**config.mk**
```make
export PLATFORM = ihp-sg13g2
export DESIGN_NAME = sec_timer_sched
export DESIGN_NICKNAME = d
export VERILOG_FILES = /design/src/rtl/sec_timer_sched.sv
export SDC_FILE = /design/constraint.sdc
export NUM_CORES = 1
export LEC_CHECK = 0
export BUFFER_PORTS_ARGS = -buffer_cell sg13g2_buf_4
export CAP_MARGIN = 15
export CORE_ASPECT_RATIO = 0.7
export CORE_MARGIN = 24
export CORE_UTILIZATION = 50
export CTS_BUF_LIST = sg13g2_buf_8
export CTS_CLUSTER_SIZE = 7
export DETAILED_ROUTE_END_ITERATION = 8
export PLACE_DENSITY = 0.7
export SETUP_SLACK_MARGIN = 0.5
export SLEW_MARGIN = 20
export SYNTH_ARGS = -nofsm -noshare
export SYNTH_HDL_FRONTEND = slang
export SYNTH_SLANG_ARGS = --single-unit
```
**constraint.sdc**
```tcl
create_clock -name clk -period 1.9 [get_ports clk]
set_input_delay 0.38 -clock clk [delete_from_list [all_inputs] [get_ports clk]]
set_output_delay 0.38 -clock clk [all_outputs]
set_load 0.01 [all_outputs]
```
**src/rtl/sec_timer_sched.sv**
```systemverilog
// Shared one-second time base and scheduler for four countdown channels.
// A single prescaler produces a registered 1-cycle tick enable (no divided clock).
// One command port is shared by all channels. Each channel reports busy and a done pulse.
module sec_timer_sched #(
  parameter int unsigned DIV = 50000000,
  parameter int unsigned CW  = 26
) (
  input  logic       clk,
  input  logic       rst,
  input  logic       cmd_valid,
  output logic       cmd_ready,
  input  logic [1:0] cmd_ch,
  input  logic [1:0] cmd_op,
  input  logic [7:0] cmd_sec,
  input  logic [1:0] rd_ch,
  output logic [7:0] rd_sec,
  output logic [3:0] busy,
  output logic [3:0] done,
  output logic       tick
);

  typedef enum logic [1:0] {
    StIdle  = 2'd0,
    StRun   = 2'd1,
    StPause = 2'd2
  } ch_state_e;

  localparam logic [1:0] OpStart  = 2'b00;
  localparam logic [1:0] OpStop   = 2'b01;
  localparam logic [1:0] OpPause  = 2'b10;
  localparam logic [1:0] OpResume = 2'b11;

  localparam logic [CW-1:0] PrescLast = CW'(DIV - 1);

  ch_state_e     state_q [4];
  ch_state_e     state_d [4];
  logic [7:0]    rem_q   [4];
  logic [7:0]    rem_d   [4];
  logic [CW-1:0] presc_q, presc_d;
  logic          tick_q, tick_d;
  logic [3:0]    done_q, done_d;
  logic [3:0]    run_d;
  logic          any_run_d;
  logic          cmd_fire;

  // Commands stall on tick cycles so a command never races a decrement.
  assign cmd_ready = ~tick_q;
  assign cmd_fire  = cmd_valid & ~tick_q;

  // Per-channel next state: tick-driven countdown, otherwise the accepted command.
  always_comb begin
    done_d = '0;
    for (int i = 0; i < 4; i++) begin
      state_d[i] = state_q[i];
      rem_d[i]   = rem_q[i];
      if (tick_q) begin
        if (state_q[i] == StRun) begin
          if (rem_q[i] > 8'd1) begin
            rem_d[i] = rem_q[i] - 8'd1;
          end else begin
            // Expiry; rem of 0 in RUN is unreachable but also retires the channel.
            rem_d[i]   = 8'd0;
            state_d[i] = StIdle;
            done_d[i]  = 1'b1;
          end
        end
      end else if (cmd_fire && (cmd_ch == 2'(i))) begin
        unique case (cmd_op)
          OpStart: begin
            if (cmd_sec != 8'd0) begin
              rem_d[i]   = cmd_sec;
              state_d[i] = StRun;
            end else begin
              // A zero-length countdown expires immediately.
              rem_d[i]   = 8'd0;
              state_d[i] = StIdle;
              done_d[i]  = 1'b1;
            end
          end
          OpStop: begin
            rem_d[i]   = 8'd0;
            state_d[i] = StIdle;
          end
          OpPause: begin
            if (state_q[i] == StRun) state_d[i] = StPause;
          end
          OpResume: begin
            if (state_q[i] == StPause) state_d[i] = StRun;
          end
          default: ;
        endcase
      end
    end
  end

  // Which channels will be running next cycle; drives the prescaler enable.
  always_comb begin
    run_d = '0;
    for (int i = 0; i < 4; i++) begin
      run_d[i] = (state_d[i] == StRun);
    end
    any_run_d = |run_d;
  end

  // Prescaler next state. Using the next-cycle run set makes the first tick land
  // exactly DIV cycles after a start from idle, and clears the count on the cycle
  // the last running channel leaves RUN.
  always_comb begin
    presc_d = '0;
    tick_d  = 1'b0;
    if (any_run_d) begin
      if (presc_q == PrescLast) begin
        presc_d = '0;
        tick_d  = 1'b1;
      end else begin
        presc_d = presc_q + CW'(1);
      end
    end
  end

  // State registers with synchronous reset; reset drops any pending tick and done.
  always_ff @(posedge clk) begin
    if (rst) begin
      for (int i = 0; i < 4; i++) begin
        state_q[i] <= StIdle;
        rem_q[i]   <= 8'd0;
      end
      presc_q <= '0;
      tick_q  <= 1'b0;
      done_q  <= '0;
    end else begin
      for (int i = 0; i < 4; i++) begin
        state_q[i] <= state_d[i];
        rem_q[i]   <= rem_d[i];
      end
      presc_q <= presc_d;
      tick_q  <= tick_d;
      done_q  <= done_d;
    end
  end

  // Status outputs decoded from registered state.
  always_comb begin
    busy = '0;
    for (int i = 0; i < 4; i++) begin
      busy[i] = (state_q[i] != StIdle);
    end
  end

  assign rd_sec = rem_q[rd_ch];
  assign done   = done_q;
  assign tick   = tick_q;

endmodule

```
======== After elaboration in Yosys (flattened, before gate mapping) ========
Memory sizes are Yosys's and may differ from the RTL's.
Cells that the tools add are included.
word-level totals
  flip-flop bits (word level) ............. 31
  bits in latches ......................... 0
  memory bits (writable) .................. 40
  memory bits (read-only) ................. 0
  output and inout bits ................... 18
  memories ................................ 2
memory list
  memory   words  bits a word  read ports  clocked after Yosys merged registers in  write ports  RTL line  RTL
  rem_q    4      8            5           0                                        4            37        logic [7:0] rem_q [4];
  state_q  4      2            4           0                                        4            35        ch_state_e state_q [4];
cells by class
  add/subtract/negate cells ............... 5
  multiply operators ...................... 0
  div/mod/pow operators ................... 0
  order comparisons ....................... 4
  equality and inequality tests ........... 19
  shifts and indexed selects .............. 0
  mux-type cells .......................... 80
  bitwise operators ....................... 11
  reduce and logical (&&, ||, !) cells .... 14
operator list
  kind                     count
  $mux W8                  21
  $pmux W8 S2              4
  $mux W2                  28
  $gt A8 B1 Y1 const B     4
  $pmux W2 S4              4
  $sub A8 B1 Y8 const B    4
  $add A26 B1 Y26 const B  1
  $eq A26 B26 Y1 const B   1
  $mux W1                  23
  $eq A2 B1 Y1 const B     10
  $eq A2 B2 Y1 const B     8
  $or A1 B1 Y1             8
  $reduce_bool A2 Y1       4
  $reduce_bool A8 Y1       1
  $logic_and A1 B1 Y1      4
  $logic_not A2 Y1         2
  $reduce_or A4 Y1         1
  $reduce_or A3 Y1         1
  $not A1 Y1               2
  $reduce_or A2 Y1         1
  $and A1 B1 Y1            1

======== Longest topological paths before layout ========
An unclocked memory read counts as a cell.
  depth after elaboration ................. 10
  gate-level depth with buffers ........... 10

======== Worst setup path before layout ========
Ideal clock, no wire load.
  path kind ............................... input port to flip-flop
  from .................................... input port cmd_op[0]
  to ...................................... register presc_q[12]
  library setup time ...................... 0.125 ns
  arrival time ............................ 1.383 ns
  required time ........................... 1.775 ns
  slack ................................... 0.393 ns
  stages on the path ...................... 10
  path buffers ............................ 4
  cell sequence ........................... buf_1 buf_2 o21ai_1 a21oi_1 nor3_1 nor4_1 nor4_1 buf_2 buf_2 nor3_1
between the ends
  word-level cells in the longest chain between the ends .. 8
  elaborated cells on any way between the ends .. 23
  classes of those cells .................. eq/ne: 7; mux: 12; bitwise: 1; reduce/logical: 3
ends and longest elaborated chain
  item                                   RTL line  RTL
  from (decl)                            13        input logic [1:0] cmd_op,
  $eq A2 B2 Y1 (tied with other cells)   68        unique case (cmd_op)
  $pmux W2 S4                            68
  $mux W2                                67        end else if (cmd_fire && (cmd_ch == 2'(i))) begin
  $mux W2                                56        if (tick_q) begin
  $eq A2 B1 Y1                           100       run_d[i] = (state_d[i] == StRun);
  $reduce_or A4 Y1 (*)                   102       any_run_d = |run_d;
  $not A1 Y1 (no source line) (*)        n/a
  $reduce_or A3 Y1 (no source line) (*)  n/a
  to (signal assigned)                   136       presc_q <= presc_d;
  to (decl)                              39        logic [CW-1:0] presc_q, presc_d;
Mark *: on every way between the ends. The rest lies on a longest branch, timed or not.
A chain may end at the register's enable or synchronous reset.

======== Worst setup path after layout ========
  from .................................... input port cmd_sec[3]
  to ...................................... register presc_q[9]
between the ends
  word-level cells in the longest chain between the ends .. 9
  elaborated cells on any way between the ends .. 21
  classes of those cells .................. eq/ne: 4; mux: 13; bitwise: 1; reduce/logical: 3
ends and longest elaborated chain
  item                                   RTL line  RTL
  from (decl)                            14        input logic [7:0] cmd_sec,
  $reduce_bool A8 Y1 (*)                 70        if (cmd_sec != 8'd0) begin
  $mux W1 (*)                            70
  $pmux W2 S4                            68
  $mux W2                                67
  $mux W2                                56
  $eq A2 B1 Y1                           100
  $reduce_or A4 Y1 (*)                   102
  $not A1 Y1 (no source line) (*)        n/a
  $reduce_or A3 Y1 (no source line) (*)  n/a
Marked as above.

==> impl_metrics.env <==
export IMPL_io_buffers=34
export IMPL_tns_ns=0
export IMPL_p_per_area_nw_per_um2=345
export IMPL_coreArea_um2=14600
export IMPL_worst_pin_slew_ns=0.286
export IMPL_post_route_min_period_ns=1.48
export IMPL_ys_seq_area_share_pct=44.8
export IMPL_track_usage_pct=7.29
export IMPL_grt_max_degree=17
export IMPL_worst_clock_skew_ns=0.00446
export IMPL_clk_latency_ns=0.22
export IMPL_grt_pass1_wl_um=25800
export IMPL_dr_first_iter_drc_count=343
export IMPL_cp_max_fo=5
export IMPL_area_delta_synth_final_pct=29.0
export IMPL_slew_headroom_pct=88.6
export IMPL_root_buffer="buf_8"
export IMPL_yosysWarnings=1
export IMPL_antenna_found_initial=0
export IMPL_drcViolationCount=0
export IMPL_synth_area_um2=7770
export IMPL_finalSetupViolations=0
export IMPL_fin_cells=683
export IMPL_synth_avg_cell_area_um2=15.0
export IMPL_leakage_nw=351
export IMPL_clk_pin_slew_worst_paths_ns=0.03
export IMPL_slew_viol_final=0
export IMPL_fmax_mhz=675
export IMPL_postRouteWirelength_um=16700
export IMPL_cp_required_ns=2.01
export IMPL_ys_top_cells_by_area="dfrbpq_1 45%, o21ai_1 8.3%, nor2_1 6.3%, a22oi_1 4.0%, mux4_1 3.9%"
export IMPL_synth_top_area_share_pct=44.8
export IMPL_start_util_pct=53.1
export IMPL_synth_seq_cells=71
export IMPL_tap_cells=0
export IMPL_drive_above_1_share_pct=19.2
export IMPL_hold_viol=0
export IMPL_rsz0062_at_grt="true"
export IMPL_vias_per_cell=6.13
export IMPL_synth_cell_types=28
export IMPL_clkSinkCount=71
export IMPL_violations="fanout limit"
export IMPL_first_global_vias=4043
export IMPL_cts_buffer_depth=2
export IMPL_antennaDiodeCount=0
export IMPL_hold_path_class="reg2reg"
export IMPL_dr_total_vias=4190
export IMPL_cp_start_kind="input port"
export IMPL_placed_area_um2=8890
export IMPL_outcome="finished, violations left"
export IMPL_cp_end_kind="flip-flop"
export IMPL_detail_route_wl_per_cell_um=24.5
export IMPL_whs_ns=0.315
export IMPL_die_height_um=152
export IMPL_mostFrequentLayoutCells="71 x o21ai_1, 71 x tiehi, 66 x dfrbpq_1"
export IMPL_drt_first_pass_iters=5
export IMPL_fin_crit_sh_pct=78.0
export IMPL_die_area_um2=30000
export IMPL_critPathArrivalTime_ns=1.59
export IMPL_drv_fanout=1
export IMPL_place_congestion=0.523
export IMPL_syn_inst=518
export IMPL_cts_tree="built"
export IMPL_drv_cap=0
export IMPL_ant_nets=0
export IMPL_cts_buffers=17
export IMPL_hpwl_um=12400
export IMPL_grt_overflow=0
export IMPL_synth_area_leader_cell="dfrbpq_1"
export IMPL_nets=693
export IMPL_place_inst=625
export IMPL_reg2regPathDepth=9
export IMPL_holdPathStages=1
export IMPL_num_rows=26
export IMPL_htreeDepth=4
export IMPL_ios=35
export IMPL_irDropWorstVdd_mv=8.98
export IMPL_crit_type="in2reg"
export IMPL_dieWidth_um=197
export IMPL_design_area_um2=10000
[Yosys cell counts, drive strengths merged]
cell type	count
nand3	14
tiehi	1
nor2	67
and4	1
nor3	31
a22oi	29
nand4	10
inv	20
or4	6
nand3b	2
nand2	37
and2	16
xnor2	11
nand2b	17
or2	12
o21ai	71
a21o	2
nor4	13
mux4	8
a21oi	15
nor2b	10
buf	35
dfrbpq	71
xor2	14
or3	5
[report_power, final]
| group | internal (mW) | switching, mW |
|---|---|---|
| Combinational | 0.141 | 0.161 |
| Sequential | 2.05 | 0.0210 |
| Clock | 0.664 | 0.418 |
[final timing paths]
path / startpoint / to / slack [ns]
min reg2reg: presc_q[0] / presc_q[0] / 0.32
min: presc_q[0] / presc_q[0] / 0.32
max reg2reg: tick / presc_q[19] / 0.47
max: cmd_sec[3] / presc_q[9] / 0.42
[metrics by stage]
stage	total power [mW]	utilization, %	worst slack (ns)
finish	3.46	68.5	0.419
global placement	2.32	60.8	0.0583
global route	3.58	68.5	0.387
floorplan	2.26	-	0.491
CTS	3.43	65.3	0.500
detailed placement	2.33	60.8	0.0493
[flip-flops by register name, summed over array words and instances, names as in the netlist]
name	flops
rem_q	32
presc_q	26
state_q	8
done	4
tick	1
[repair_timing]
action	CTS	global route
setup endpoints to repair	52	47
hold buffers	0	0
resized for setup	17	53
setup buffers	12	20
pin swaps	8	23
[cell families (layout without fill, tap and decap cells)]
logic type	Yosys count	after routing	share of synthesized area [%]
buf+inv	55	150	4.81
flops	71	71	44.8
simple gates	241	241	27.3
xor+xnor	25	25	4.67
mux	8	8	3.92
compound gates	117	117	14.4
other cells	1	71	0.0934
[layout make-up]
cell class                      instances  area, µm²
Multi-Input combinational cell        391       4230
Timing Repair Buffer                  104       1230
Inverter                               20        111
Clock buffer                           17        401
Clock inverter                          9       49.0
Sequential cell                        71       3490
Tie cell                               71        515
Fill cell                             690       4600
[critical path: stages]
cell     delay, ns
buf_16        0.06
nor4_2        0.17
a21oi_2       0.18
nor3_2        0.19
nor4_2        0.08
nor4_2        0.21
buf_8         0.15
buf_8         0.08
buf_1         0.07
nor2_2        0.03
[layer usage]
layer   GRT usage [%]  routed length (µm)  vias to the layer above
Metal5              0                  40                        -
Metal3           12.8                7850                      184
Metal2           16.8                8020                     1878
Metal1              -                   -                     2124
Metal4              0                 833                        4
Power figures use the tool's default switching activity.
